**src/rtl/alu_pkg.sv**
```systemverilog
// Shared types for the arbitrated ALU sequencer: opcodes, sequencer states, port count.
package alu_pkg;

  localparam int RR_PORTS = 2;

  typedef enum logic [3:0] {
    OP_ADD = 4'd0,
    OP_SUB = 4'd1,
    OP_MUL = 4'd2,
    OP_AND = 4'd3,
    OP_OR  = 4'd4,
    OP_XOR = 4'd5,
    OP_SHL = 4'd6,
    OP_SHR = 4'd7,
    OP_DIV = 4'd8,
    OP_MOD = 4'd9
  } alu_op_e;

  typedef enum logic [1:0] {
    ST_IDLE = 2'd0,
    ST_EXEC = 2'd1,
    ST_DIV  = 2'd2,
    ST_RESP = 2'd3
  } seq_state_e;

  function automatic logic is_div_op(input logic [3:0] op);
    return (op == OP_DIV) || (op == OP_MOD);
  endfunction

endpackage

```
**src/rtl/alu_divider_seq.sv**
```systemverilog
// Restoring unsigned divider: loads on start, performs one quotient bit per cycle,
// pulses done once the N-th bit is in. b == 0 yields quot = all ones, rem = a.
module alu_divider_seq #(
  parameter int N = 4
) (
  input  logic         clk,
  input  logic         rst_n,
  input  logic         start,
  input  logic [N-1:0] a,
  input  logic [N-1:0] b,
  output logic [N-1:0] quot,
  output logic [N-1:0] rem,
  output logic         done
);

  localparam int CW = $clog2(N + 1);

  logic [N-1:0]  rem_q, rem_d;
  logic [N-1:0]  quot_q, quot_d;
  logic [N-1:0]  den_q, den_d;
  logic [CW-1:0] cnt_q, cnt_d;
  logic          done_q, done_d;
  logic [N:0]    part_s;
  logic [N-1:0]  diff_s;

  always_comb begin
    part_s = {rem_q, quot_q[N-1]};
    diff_s = part_s[N-1:0] - den_q;
    rem_d  = rem_q;
    quot_d = quot_q;
    den_d  = den_q;
    cnt_d  = cnt_q;
    done_d = 1'b0;
    if (start) begin
      rem_d  = {N{1'b0}};
      quot_d = a;
      den_d  = b;
      cnt_d  = CW'(N);
    end else if (cnt_q != {CW{1'b0}}) begin
      // the partial remainder stays below the divisor, so the difference fits in N bits
      if (part_s >= {1'b0, den_q}) begin
        rem_d  = diff_s;
        quot_d = {quot_q[N-2:0], 1'b1};
      end else begin
        rem_d  = part_s[N-1:0];
        quot_d = {quot_q[N-2:0], 1'b0};
      end
      cnt_d  = cnt_q - CW'(1);
      done_d = (cnt_q == CW'(1));
    end else begin
      done_d = 1'b0;
    end
  end

  always_ff @(posedge clk) begin
    if (!rst_n) begin
      rem_q  <= {N{1'b0}};
      quot_q <= {N{1'b0}};
      den_q  <= {N{1'b0}};
      cnt_q  <= {CW{1'b0}};
      done_q <= 1'b0;
    end else begin
      rem_q  <= rem_d;
      quot_q <= quot_d;
      den_q  <= den_d;
      cnt_q  <= cnt_d;
      done_q <= done_d;
    end
  end

  assign quot = quot_q;
  assign rem  = rem_q;
  assign done = done_q;

endmodule

```
**src/rtl/alu_arbiter_seq.sv**
```systemverilog
// Two-port round-robin front end sharing one N-bit ALU with a sequential divider.
// Optional feature macro ALU_DIV0_TRAP_EN: DIV/MOD by zero returns all ones with err set.
module alu_arbiter_seq
  import alu_pkg::*;
#(
  parameter int N = 4
) (
  input  logic                       clk,
  input  logic                       rst_n,
  input  logic [RR_PORTS-1:0]        req_valid,
  output logic [RR_PORTS-1:0]        req_ready,
  input  logic [RR_PORTS-1:0][3:0]   req_op,
  input  logic [RR_PORTS-1:0][N-1:0] req_in1,
  input  logic [RR_PORTS-1:0][N-1:0] req_in2,
  output logic                       rsp_valid,
  output logic                       rsp_id,
  output logic [2*N-1:0]             rsp_result,
  output logic                       rsp_neg,
  output logic                       rsp_cero,
  output logic                       rsp_carry,
  output logic                       rsp_err,
  output logic                       busy
);

  localparam int SW = $clog2(N);
`ifdef ALU_DIV0_TRAP_EN
  localparam bit DIV0_TRAP = 1'b1;
`else
  localparam bit DIV0_TRAP = 1'b0;
`endif

  seq_state_e     state_q, state_d;
  logic           last_grant_q, last_grant_d;
  logic [3:0]     op_q, op_d;
  logic [N-1:0]   a_q, a_d, b_q, b_d;
  logic           id_q, id_d;
  logic           rsp_valid_q, rsp_valid_d;
  logic           rsp_id_q, rsp_id_d;
  logic [2*N-1:0] rsp_result_q, rsp_result_d;
  logic           rsp_neg_q, rsp_neg_d;
  logic           rsp_cero_q, rsp_cero_d;
  logic           rsp_carry_q, rsp_carry_d;
  logic           rsp_err_q, rsp_err_d;

  logic           grant_s, hs_s, div_start_s, div_done_s;
  logic [N-1:0]   div_quot_s, div_rem_s;
  logic [2*N-1:0] res_s, mul_s;
  logic           neg_s, carry_s, err_s;
  logic [N:0]     add_s;
  logic [N-1:0]   sub_s, shl_s, shr_s;
  logic [SW-1:0]  shamt_s;

  always_comb begin
    grant_s   = req_valid[1];
    req_ready = {RR_PORTS{1'b0}};
    if (req_valid == 2'b11) begin
      grant_s = ~last_grant_q;
    end else begin
      grant_s = req_valid[1];
    end
    if ((state_q == ST_IDLE) && (req_valid != 2'b00)) begin
      req_ready = grant_s ? 2'b10 : 2'b01;
    end else begin
      req_ready = {RR_PORTS{1'b0}};
    end
  end

  assign hs_s        = |(req_valid & req_ready);
  assign div_start_s = hs_s && is_div_op(req_op[grant_s]) &&
                       !(DIV0_TRAP && (req_in2[grant_s] == {N{1'b0}}));

  alu_divider_seq #(.N(N)) u_div (
    .clk   (clk),
    .rst_n (rst_n),
    .start (div_start_s),
    .a     (req_in1[grant_s]),
    .b     (req_in2[grant_s]),
    .quot  (div_quot_s),
    .rem   (div_rem_s),
    .done  (div_done_s)
  );

  always_comb begin
    add_s   = {1'b0, a_q} + {1'b0, b_q};
    sub_s   = a_q - b_q;
    mul_s   = {{N{1'b0}}, a_q} * {{N{1'b0}}, b_q};
    shamt_s = b_q[SW-1:0];
    shl_s   = a_q << shamt_s;
    shr_s   = a_q >> shamt_s;
    res_s   = {(2*N){1'b0}};
    neg_s   = 1'b0;
    carry_s = 1'b0;
    err_s   = 1'b0;
    if (state_q == ST_DIV) begin
      res_s = {{N{1'b0}}, (op_q == OP_MOD) ? div_rem_s : div_quot_s};
    end else begin
      case (alu_op_e'(op_q))
        OP_ADD: begin
          res_s   = {{(N-1){1'b0}}, add_s};
          carry_s = add_s[N];
        end
        OP_SUB: begin
          res_s   = {{N{1'b0}}, sub_s};
          neg_s   = (a_q < b_q);
          carry_s = (a_q < b_q);
        end
        OP_MUL: res_s = mul_s;
        OP_AND: res_s = {{N{1'b0}}, a_q & b_q};
        OP_OR:  res_s = {{N{1'b0}}, a_q | b_q};
        OP_XOR: res_s = {{N{1'b0}}, a_q ^ b_q};
        OP_SHL: res_s = {{N{1'b0}}, shl_s};
        OP_SHR: res_s = {{N{1'b0}}, shr_s};
        // DIV/MOD only land in EXEC when the divide-by-zero trap fired
        OP_DIV, OP_MOD: begin
          res_s = {(2*N){1'b1}};
          err_s = 1'b1;
        end
        default: begin
          res_s = {{(2*N-1){1'b0}}, 1'b1};
          err_s = 1'b1;
        end
      endcase
    end
  end

  always_comb begin
    state_d      = state_q;
    last_grant_d = last_grant_q;
    op_d         = op_q;
    a_d          = a_q;
    b_d          = b_q;
    id_d         = id_q;
    rsp_valid_d  = 1'b0;
    rsp_id_d     = rsp_id_q;
    rsp_result_d = rsp_result_q;
    rsp_neg_d    = rsp_neg_q;
    rsp_cero_d   = rsp_cero_q;
    rsp_carry_d  = rsp_carry_q;
    rsp_err_d    = rsp_err_q;
    case (state_q)
      ST_IDLE: begin
        if (hs_s) begin
          op_d         = req_op[grant_s];
          a_d          = req_in1[grant_s];
          b_d          = req_in2[grant_s];
          id_d         = grant_s;
          last_grant_d = grant_s;
          state_d      = div_start_s ? ST_DIV : ST_EXEC;
        end else begin
          state_d = ST_IDLE;
        end
      end
      ST_EXEC: state_d = ST_RESP;
      ST_DIV: begin
        if (div_done_s) begin
          state_d = ST_RESP;
        end else begin
          state_d = ST_DIV;
        end
      end
      ST_RESP: state_d = ST_IDLE;
      default: state_d = ST_IDLE;
    endcase
    // response fields are captured on entry to RESP and then held
    if (state_d == ST_RESP) begin
      rsp_valid_d  = 1'b1;
      rsp_id_d     = id_q;
      rsp_result_d = res_s;
      rsp_neg_d    = neg_s;
      rsp_cero_d   = (res_s == {(2*N){1'b0}});
      rsp_carry_d  = carry_s;
      rsp_err_d    = err_s;
    end else begin
      rsp_valid_d = 1'b0;
    end
  end

  always_ff @(posedge clk) begin
    if (!rst_n) begin
      state_q      <= ST_IDLE;
      last_grant_q <= 1'b1;
      op_q         <= 4'd0;
      a_q          <= {N{1'b0}};
      b_q          <= {N{1'b0}};
      id_q         <= 1'b0;
      rsp_valid_q  <= 1'b0;
      rsp_id_q     <= 1'b0;
      rsp_result_q <= {(2*N){1'b0}};
      rsp_neg_q    <= 1'b0;
      rsp_cero_q   <= 1'b0;
      rsp_carry_q  <= 1'b0;
      rsp_err_q    <= 1'b0;
    end else begin
      state_q      <= state_d;
      last_grant_q <= last_grant_d;
      op_q         <= op_d;
      a_q          <= a_d;
      b_q          <= b_d;
      id_q         <= id_d;
      rsp_valid_q  <= rsp_valid_d;
      rsp_id_q     <= rsp_id_d;
      rsp_result_q <= rsp_result_d;
      rsp_neg_q    <= rsp_neg_d;
      rsp_cero_q   <= rsp_cero_d;
      rsp_carry_q  <= rsp_carry_d;
      rsp_err_q    <= rsp_err_d;
    end
  end

  assign rsp_valid  = rsp_valid_q;
  assign rsp_id     = rsp_id_q;
  assign rsp_result = rsp_result_q;
  assign rsp_neg    = rsp_neg_q;
  assign rsp_cero   = rsp_cero_q;
  assign rsp_carry  = rsp_carry_q;
  assign rsp_err    = rsp_err_q;
  assign busy       = (state_q != ST_IDLE);

endmodule

```
**config.mk**
```make
export PLATFORM = ihp-sg13g2
export DESIGN_NAME = alu_arbiter_seq
export DESIGN_NICKNAME = d
export VERILOG_FILES = /design/src/rtl/alu_pkg.sv /design/src/rtl/alu_divider_seq.sv /design/src/rtl/alu_arbiter_seq.sv
export SDC_FILE = /design/constraint.sdc
export NUM_CORES = 1
export LEC_CHECK = 0
export ABC_AREA = 1
export BUFFER_PORTS_ARGS = -buffer_cell sg13g2_buf_2
export CAP_MARGIN = 5
export CORE_ASPECT_RATIO = 0.7
export CORE_MARGIN = 24
export CORE_UTILIZATION = 55
export CTS_BUF_LIST = sg13g2_buf_4 sg13g2_buf_8
export DETAILED_ROUTE_END_ITERATION = 6
export PLACE_DENSITY_LB_ADDON = 0.25
export SKIP_LAST_GASP = 1
export SLEW_MARGIN = 20
export SYNTH_ARGS = -nofsm -noshare
export SYNTH_HDL_FRONTEND = slang
export SYNTH_SLANG_ARGS = --single-unit
```
**constraint.sdc**
```tcl
create_clock -name clk -period 3.39 [get_ports clk]
set_clock_uncertainty 0.2 [all_clocks]
set_input_delay 0.8475 -clock clk [delete_from_list [all_inputs] [get_ports clk]]
set_output_delay 0.8475 -clock clk [all_outputs]
set_load 0.02 [all_outputs]
```
==> summary.txt, run 1 <==
Drt drc: 0
Maximum VDD drop: 6.24 mV
Wire length on Metal2: 5690 um
Cell Pwr Density: 295 nW/um^2
Area of the multi-input gates: 3190 um^2
GRT Total Usage: 7.15%
Tightest Pin Transition: 0.368 ns
CP Class: input port to output port
Routability cong.: 0.581
Total CTS buffers: 9
DR vias: 3296
DR WL Metal3: 6370 um
Area Overhead vs Synth: 10.5%
Tap cells: 0
Sum of negative setup slack: 0 ns
DRT iter0 DRCs: 221
N_diodes: 0
Yosys Warn Count: 1
Placed Area: 6650 um^2
Wire length on Metal4: 376 um
Leak Pwr: 258 nW
Critical Path RT: 2.34 ns
Die W: 174 um
Period Utilization, post-route: 76.9%
Post-DP HPWL: 10600 um
CTS Hold Buffers Added: 0
WHS Path Cells: 2
Post-cts resize count: 0
Final wirelength: 12400 um
Clock Latency Late Sink: 0.22 ns
Die Area: 23800 um^2
Seq. cell area: 2250 um^2
Max-fanout violation count: 0
Max-cap viol count: 0
Post-synthesis area per instance: 12.8 um^2
Crit. End Element: output port
Vias/cell: 5.71
CP Data Arrival Time: 1.56 ns
RSZ-0062 raised after global routing: no
Sequential element share of the synthesized area: 36.7%
Post-route ant nets: 0
CTS root buf: buf_4
Postcts setup bufs: 0
Fmax: 384 MHz
Startpoint Class: input port
DP Worst Slack: 0.789 ns
Design area: 6790 um^2
Initial core utilization: 58.5%
# clock sinks: 46
Fin Hold WS: 0.0937 ns
Vias in the first global route: 3317
First-pass GRT wire length: 20000 um
Final #Nets: 605
Final setup fails: 0
Final Hold Fails: 0
Yosys cell types: 31
Gate Count Post-Synth: 479
Fraction of layout cells with a size suffix above 1: 14.2%
Die Span Y: 136 um
Rows: 22
Top Ports: 45
Max transition margin: 85.3%
Largest net degree at the start of global routing: 9
GRT overflow: 0
CTS tree: done
Fillers: 565
Routed wire per std cell: 21.6 um
Worst reg2reg path depth: 14
Hold/Removal Path Class: flip-flop to flip-flop
Number of iterations in the first detailed-routing pass: 4
Initial antenna violation count: 0
Final Max Tran Viols: 0
Final min period: 2.61 ns
Clock Tree Buf Depth: 2
Fin worst setup slack: 0.785 ns
Core Footprint: 10500 um^2
Uppermost routed layer: Metal4
Status: finished, final reports clean
Number of synthesized register bits: 46
IO buf count: 44
Crit Path Max Fanout: 8
CTS clk-pin slew, worst paths: 0.04 ns
Mapped Area: 6150 um^2
H-tree levels: 3
report_power, final:
| group | switching [mW] | total (mW) | internal, mW |
|---|---|---|---|
| sequential | 0.0886 | 1.01 | 0.920 |
| clock | 0.116 | 0.215 | 0.0994 |
| combinational | 0.508 | 0.780 | 0.272 |
| total | 0.712 | 2.00 | 1.29 |
cell usage after synthesis, drive strengths merged:
| cell | count | area, um^2 |
|---|---|---|
| a221oi | 1 | 14.5 |
| nand2b | 17 | 154 |
| tiehi | 1 | 7.26 |
| nand3 | 24 | 218 |
| dfrbpq | 46 | 2250 |
| xnor2 | 8 | 116 |
| nor2 | 45 | 337 |
| a22oi | 7 | 75.9 |
| buf | 19 | 343 |
| nand2 | 84 | 664 |
| nor4 | 4 | 43.5 |
| o21ai | 51 | 463 |
| nand4 | 2 | 21.8 |
| a21oi | 68 | 639 |
| and3 | 2 | 25.4 |
| inv | 64 | 356 |
| and2 | 3 | 29.0 |
| nor2b | 3 | 27.2 |
| nor3 | 14 | 142 |
| xor2 | 7 | 102 |
| a21o | 6 | 76.2 |
| nand3b | 3 | 38.1 |
state kept, by name (all words and copies together) (netlist names):
signal	cells
rsp_result	8
state_q	2
id_q	1
rsp_cero	1
last_grant_q	1
u_div.quot	4
u_div.done	1
rsp_valid	1
rsp_neg	1
u_div.den_q	4
rsp_err	1
u_div.rem	4
b_q	4
rsp_carry	1
rsp_id	1
op_q	4
u_div.cnt_q	3
a_q	4
layout make-up:
cell class / instances / area share [%]
Sequential cell: 46 / 33.2
Timing Repair Buffer: 61 / 7.69
Clock inverter: 2 / 0.160
Multi-Input combinational cell: 349 / 46.9
Clock buffer: 9 / 1.92
Inverter: 64 / 5.24
Tie cell: 46 / 4.91
metrics by stage:
step,std cells,total power [mW],utilization (%)
CTS,577,2.01,64.7
global route,577,2.15,64.7
floorplan,524,1.64,-
detailed placement,566,1.79,63.4
finish,577,2.00,64.7
global placement,566,1.75,63.4
metal layers:
metal | vias to the layer above | GRT usage [%]
Metal5 | - | 0
Metal3 | 74 | 12.9
Metal4 | 0 | 0
Metal2 | 1469 | 16.0
Metal1 | 1753 | -
logic make-up (layout without fill, tap and decap cells):
kind of cell | Yosys count | in the layout | share of synthesized area [%]
DFF | 46 | 46 | 36.7
xor gates and xnor gates | 15 | 15 | 3.54
other | 1 | 46 | 0.118
AOI/OAI and AO/OA | 133 | 133 | 20.6
buffers and inverters | 83 | 136 | 11.4
and+or+nand+nor | 201 | 201 | 27.7
critical path, cell delays in order:
cell	delay, ns
buf_2	0.06
nand2_1	0.04
nand2_1	0.22
nor2_1	0.23
buf_2	0.16
cells in the final DEF, fill, tap and decap left out:
cell	Yosys	routed
a21oi_1	64	64
buf_1	10	17
inv_1	60	62
o21ai_1	51	51
a21o_1	6	6
xor2_1	7	7
nor2b_1	3	3
xnor2_1	8	8
buf_4	0	9
a21oi_2	4	4
buf_2	2	44
nand2_2	15	15
and2_1	2	2
tiehi	1	46
nor2_2	3	3
nor3_1	12	12
nor4_1	4	4
and2_2	1	1
nand2b_1	17	17
nand2_1	69	69
nand3_1	24	24
dfrbpq_1	46	46
nor2_1	42	42
a221oi_1	1	1
a22oi_1	7	7
nand4_1	2	2
inv_2	4	4
nand3b_1	3	3
and3_1	2	2
nor3_2	2	2
final timing paths:
kind	from	to	slack, ns
worst max-delay path	req_valid[0]	req_ready[1]	0.78
worst min-delay path	rsp_id$_SDFFE_PN0P_	rsp_id$_SDFFE_PN0P_	0.09
worst max register to register	a_q[1]$_SDFFE_PN0P_	rsp_cero$_SDFFE_PN0P_	1.35
worst min register to register	rsp_id$_SDFFE_PN0P_	rsp_id$_SDFFE_PN0P_	0.09
Note: power is estimated with default switching activity, not from simulation.
==> run 2, diff against run 1 <==
clock period = 2.6 ns   (was 3.39 ns; I/O delays follow)
==> run 2 against run 1 <==
Critical path type unchanged. Clock power is 31% higher. Sequential share of layout area is 0.071 points lower. Highest routed layer is now Metal5. Flip-flop and latch count stayed put. Die area stayed put. Combinational power is 32% higher. Routed wire length is 0.14% lower. Largest power group unchanged. Critical path depth is 1 higher. Cell area is 0.21% higher.
==> summary.txt, run 2 (synthesis gave the netlist of run 1 again) <==
Commonest non-fill, non-tap cell in the layout: nand2_1
Leak Pwr: 253 nW (-1.8%)
Die W: 174 um (unchanged)
Area Overhead vs Synth: 10.8%
Seq. cell area: 2250 um^2 (unchanged)
Routability cong.: 0.580 (-0.15%)
Startpoint Class: input port
Largest register FFs: 8 (unchanged)
Min-delay src: u_div.cnt_q[2]$_SDFFE_PN0P_
Status: finished, final reports clean
Gr busiest metal: Metal2
Final setup fails: 0 (unchanged)
Hold worst-path end: u_div.done$_SDFF_PP0_
Number of iterations in the first detailed-routing pass: 5 (+1)
Clock power frac: 10.7% (about the same)
Post-DP HPWL: 10400 um (-1.5%)
Postcts setup bufs: 0 (unchanged)
WHS Path Cells: 1 (-1)
RR Endpoint: rsp_cero$_SDFFE_PN0P_
Switching fraction of total power: 35.7% (+0.22 points)
Max transition margin: 83.9% (-1.4 points)
CP Data Arrival Time: 1.36 ns (-0.20 ns)
CP Class: input port to output port
Int Pwr: 1.69 mW (+31%)
Fmax: 452 MHz
Routing usage on Metal4: 0.117% (+0.12 points)
Sw Pwr: 0.938 mW (+32%)
Top Ports: 45 (unchanged)
Final Max Tran Viols: 0 (unchanged)
DR vias: 3306 (+0.30%)
Vias/cell: 5.71 (about the same)
Largest net degree at the start of global routing: 9 (unchanged)
H-tree levels: 3 (unchanged)
# clock sinks: 46 (unchanged)
Fraction of layout cells with a size suffix above 1: 14.2% (-0.049 points)
Vias in the first global route: 3339 (+0.66%)
Cell Pwr Density: 386 nW/um^2 (+31%)
Sequential cell fraction of total power: 50.2% (about the same)
Final #Nets: 607 (+0.33%)
Tap cells: 0 (unchanged)
First-pass GRT wire length: 19600 um (-1.7%)
Final min period: 2.21 ns
Clock Latency Late Sink: 0.23 ns (about the same)
Die Span Y: 136 um (unchanged)
RSZ-0062 raised after global routing: no
Final Hold Fails: 0 (unchanged)
GRT Total Usage: 7.10% (-0.046 points)
Drt drc: 0 (unchanged)
Routed wire per std cell: 21.5 um (-0.48%)
GRT overflow: 0 (unchanged)
Core Footprint: 10500 um^2 (unchanged)
CTS root buf: buf_4
Post-cts resize count: 0 (unchanged)
Period Utilization, post-route: 85.1%
Initial antenna violation count: 0 (unchanged)
Hold/Removal Path Class: flip-flop to flip-flop
Metal2 Usage GRT: 15.7% (-0.31 points)
Crit. End Element: output port
Crit Path Max Fanout: 7 (-1)
Max-cap viol count: 0 (unchanged)
Commonest cells after routing, fill and taps aside: nand2_1, a21oi_1, inv_1
IO buf count: 44 (unchanged)
Area of the multi-input gates: 3190 um^2 (unchanged)
CTS tree: done
Worst reg2reg startpoint: a_q[1]$_SDFFE_PN0P_
DRT iter0 DRCs: 219 (-0.90%)
Rows: 22 (unchanged)
Sum of negative setup slack: 0 ns (unchanged)
Clock Tree Buf Depth: 2 (unchanged)
Tightest Pin Transition: 0.404 ns (+0.0358 ns)
CTS Hold Buffers Added: 0 (unchanged)
Critical Path RT: 1.75 ns (-0.59 ns)
Worst reg2reg path depth: 14 (unchanged)
Setup slack, reg-to-reg: 0.55 ns (-0.80 ns)
Die Area: 23800 um^2 (unchanged)
Logic pwr share: 39.1% (+0.2 points)
Maximum VDD drop: 5.94 mV (-4.9%)
Fillers: 586 (+3.7%)
N_diodes: 0 (unchanged)
Initial core utilization: 58.5% (unchanged)
CTS clk-pin slew, worst paths: 0.05 ns (about the same)
Post-route ant nets: 0 (unchanged)
Total CTS buffers: 9 (unchanged)
Total power: 2.62 mW (+31%)
GRT Metal3 Usage: 12.9% (-0.014 points)
Max-fanout violation count: 0 (unchanged)
Final wirelength: 12400 um (-0.14%)
run 2: layout make-up:
| cell class | count | share of cell area [%] |
|---|---|---|
| Clock buffer | 9 | 1.92 |
| Clock inverter | 2 | 0.160 |
| Inverter | 64 | 5.22 |
| Sequential cell | 46 | 33.1 |
| Multi-Input combinational cell | 349 | 46.8 |
| Timing Repair Buffer | 63 | 7.89 |
| Tie cell | 46 | 4.90 |
run 2: power groups by stage:
stage,Clock (mW),Combinational (mW),Sequential (mW)
floorplan,0,0.832,1.31
global placement,0,0.979,1.32
detailed placement,0,1.01,1.33
CTS,0.290,1.01,1.32
global route,0.315,1.15,1.34
finish,0.282,1.03,1.32
run 2: layer usage:
metal,wire length (um),vias to the layer above
Metal5,12,-
Metal4,568,2
Metal1,-,1755
Metal2,5510,1427
Metal3,6340,122
run 2: how the worst max path moves through the flow:
stage	depth (start not counted)	startpoint	slack (ns)	endpoint
floorplan	11	req_valid[0]	0.62	u_div.quot[0]$_SDFFE_PN0P_
global placement	6	req_valid[0]	0.42	req_ready[0]
detailed placement	12	req_valid[0]	0.34	u_div.quot[0]$_SDFFE_PN0P_
CTS	6	req_valid[0]	0.39	req_ready[0]
global route	6	req_valid[0]	0.31	req_ready[0]
finish	6	req_valid[0]	0.39	req_ready[0]
run 2: worst max-delay path: stages:
cell     delay (ns)
buf_2          0.06
nand2_1        0.05
nand2_1        0.05
buf_1          0.16
nor2b_1        0.23
buf_2          0.16
run 2: stage by stage:
step	setup WS [ns]	utilization, %	std cells	hold slack (ns)	instance area [um^2]
finish	0.387	64.8	579	0.0912	6810
floorplan	0.615	-	524	0.0542	6470
CTS	0.385	64.8	579	0.0922	6810
global placement	0.423	63.5	568	0.0769	6670
detailed placement	0.345	63.5	568	0.0762	6670
global route	0.309	64.8	579	0.106	6810
==> run 3, diff against run 2 <==
RECOVER_POWER = 50   (was not set)
SYNTH_HIERARCHICAL = 1   (was not set)
==> run 3 against run 2 <==
Flip-flop and latch count unchanged. Clock-buffer cell count unchanged. Cell area increased by 2.7%. Utilization grew 1.5 points. Worst setup slack improved by 0.091 ns. Largest power group unchanged.
==> summary.txt, run 3 <==
Final min period: 2.12 ns (-0.0913 ns)
Leak Pwr: 246 nW (-2.7%)
Setup slack, reg-to-reg: 0.59 ns (+0.04 ns)
Tightest Pin Transition: 0.398 ns (-0.00606 ns)
Max-cap viol count: 0 (unchanged)
Core Footprint: 10500 um^2 (+0.38%)
Simple-gate share of the synthesized area: 31.2% (+3.5 points)
CP Class: input port to flip-flop
CP Data Arrival Time: 2.03 ns (+0.67 ns)
Fraction of layout cells with a size suffix above 1: 13.0% (-1.2 points)
Sum of negative setup slack: 0 ns (unchanged)
Total CTS buffers: 9 (unchanged)
Fillers: 578 (-1.4%)
Final setup fails: 0 (unchanged)
Critical Path RT: 2.51 ns (+0.76 ns)
Final Hold Fails: 0 (unchanged)
Clock Tree Buf Depth: 2 (unchanged)
Crit Path Max Fanout: 8 (+1)
Fin Hold WS: 0.0922 ns (+0.000926 ns)
IO buf count: 44 (unchanged)
Post-cts resize count: 0 (unchanged)
Largest register FFs: 8 (unchanged)
Die Area: 23900 um^2 (+0.42%)
Vias/cell: 5.74 (+0.57%)
CTS root buf: buf_4
Yosys cell types: 29 (-6.5%)
Maximum VDD drop: 6.94 mV (+17%)
Number of iterations in the first detailed-routing pass: 4 (-1)
# clock sinks: 46 (unchanged)
Tap cells: 0 (unchanged)
Top Ports: 45 (unchanged)
Cell Pwr Density: 308 nW/um^2 (-20%)
N_diodes: 0 (unchanged)
Synth top area share: 36.4% (-0.23 points)
Die W: 175 um (+0.22%)
Top FF cell, synth: dfrbpq_1
H-tree levels: 3 (unchanged)
Status: finished, final reports clean
Final #Nets: 630 (+3.8%)
Synth area leaders: dfrbpq_1, nand2_1, a21oi_1
Die Span Y: 137 um (+0.20%)
Hold/Removal Path Class: flip-flop to flip-flop
Seq. cell area: 2250 um^2 (unchanged)
Non-filler instance count after layout: 602 (+4.0%)
Mapped Area: 6180 um^2 (+0.62%)
Fmax: 471 MHz (+4.3%)
Initial core utilization: 58.7% (+0.14 points)
Max transition margin: 84.1% (+0.24 points)
Final wirelength: 13400 um (+7.5%)
Cell taking the most area after synthesis: dfrbpq_1
Post-route ant nets: 0 (unchanged)
Main combinational cell family by area after synthesis: simple AND/OR/NAND/NOR gates
Largest net degree at the start of global routing: 9 (unchanged)
Sequential element share of the synthesized area: 36.4% (-0.23 points)
Gate Count Post-Synth: 500 (+4.4%)
Total power: 2.16 mW (-18%)
Commonest non-fill, non-tap cell in the layout: inv_1
Post-synthesis area per instance: 12.4 um^2 (-3.6%)
Compound-cell area share of the yosys netlist: 19.1% (-1.6 points)
GRT Total Usage: 7.57% (+0.47 points)
XOR/XNOR Fraction of Synth Area: 3.76% (+0.21 points)
RSZ-0062 raised after global routing: no
Commonest cells after routing, fill and taps aside: inv_1, nand2_1, o21ai_1, a21oi_1
Fin util: 66.4% (+1.5 points)
Routed wire per std cell: 22.2 um (+3.4%)
Count leader, synth: nand2_1
Final Max Tran Viols: 0 (unchanged)
DRT iter0 DRCs: 319 (+46%)
Drt drc: 0 (unchanged)
Yosys Warn Count: 4 (+3)
Startpoint Class: input port
GRT overflow: 0 (unchanged)
CTS Hold Buffers Added: 0 (unchanged)
Max-fanout violation count: 0 (unchanged)
DR vias: 3457 (+4.6%)
Post-DP HPWL: 11100 um (+6.4%)
Routability cong.: 0.559 (-3.7%)
Cells after DPL: 591 (+4.0%)
Postcts setup bufs: 0 (unchanged)
Synth cell count leaders: nand2_1, inv_1, a21oi_1, o21ai_1, dfrbpq_1
Crit. End Element: flip-flop
Vias in the first global route: 3440 (+3.0%)
Area of the multi-input gates: 3340 um^2 (+4.8%)
Area Overhead vs Synth: 13.1%
Fraction of synthesized area in multiplexers: 0% (unchanged)
Rows: 22 (unchanged)
Number of synthesized register bits: 46 (unchanged)
CTS clk-pin slew, worst paths: 0.05 ns (about the same)
CTS tree: done
Period Utilization, post-route: 81.6% (-3.5 points)
Initial antenna violation count: 0 (unchanged)
Clock Latency Late Sink: 0.23 ns (about the same)
First-pass GRT wire length: 20800 um (+6.0%)
## run 3: cell count changes in the layout (fill, tap and decap cells not counted), moves of 3 or more
cell	change
buf_1	+17
buf_2	-17
a21oi_1	-14
nand3_1	+13
inv_1	+12
nor2b_2	+8
nor2_1	-5
nor2_2	+5
nand2_1	+4
a21oi_2	+3
inv_2	-3
xnor2_1	+3
## run 3: logic make-up (layout without fill, tap and decap cells)
group,Yosys count,count (layout)
xor+xnor,16,16
simple gates,224,224
buf+inv,91,149
other cells,2,46
flops,46,46
compound gates,121,121
## run 3: final timing paths
path | from | endpoint | depth (start not counted)
setup / recovery | req_valid[0] | u_div/den_q[0]$_SDFFE_PN0P_ | 11
hold / removal | u_div/cnt_q[1]$_SDFFE_PP0P_ | u_div/done$_SDFF_PP0_ | 1
setup reg to reg | b_q[1]$_SDFFE_PN0P_ | rsp_cero$_SDFFE_PN0P_ | 15
hold reg to reg | u_div/cnt_q[1]$_SDFFE_PP0P_ | u_div/done$_SDFF_PP0_ | 1
## run 3: power breakdown
group          switching, mW  total (mW)  internal (mW)
Combinational          0.448       0.690          0.241
Sequential            0.0770        1.18           1.10
Clock                  0.159       0.289          0.130
Total                  0.685        2.16           1.47
## run 3: worst max-delay path, stage by stage
cell     delay (ns)
buf_1          0.06
nand2_1        0.04
nand2_1        0.15
buf_1          0.18
a21oi_1        0.14
nand3_1        0.16
inv_1          0.19
buf_1          0.15
inv_1          0.14
o21ai_1        0.12
a21oi_1        0.05
## run 3: cell type report
type	count	area share [%]
timing repair buffer	63	7.24
tie	46	4.77
sequential	46	32.2
inverter	75	6.02
clock buffer	9	1.87
clock inverter	2	0.156
multi-input combinational	361	47.7
## run 3: per-layer routing
metal,global-route usage (%),share of wire (%),vias to the layer above,routed length [um]
Metal5,0,0.097,-,13
Metal4,0.253,4.4,4,584
Metal3,13.2,49,111,6550
Metal2,17.4,46,1525,6210
Metal1,-,-,1817,-
## run 3: through the flow
step                      setup WS (ns)  instance area [um^2]
final                             0.479                  6990
after CTS                         0.535                  7030
after global routing              0.301                  6990
after floorplan                   0.576                  6500
after detailed placement          0.290                  6880
after global placement            0.413                  6880
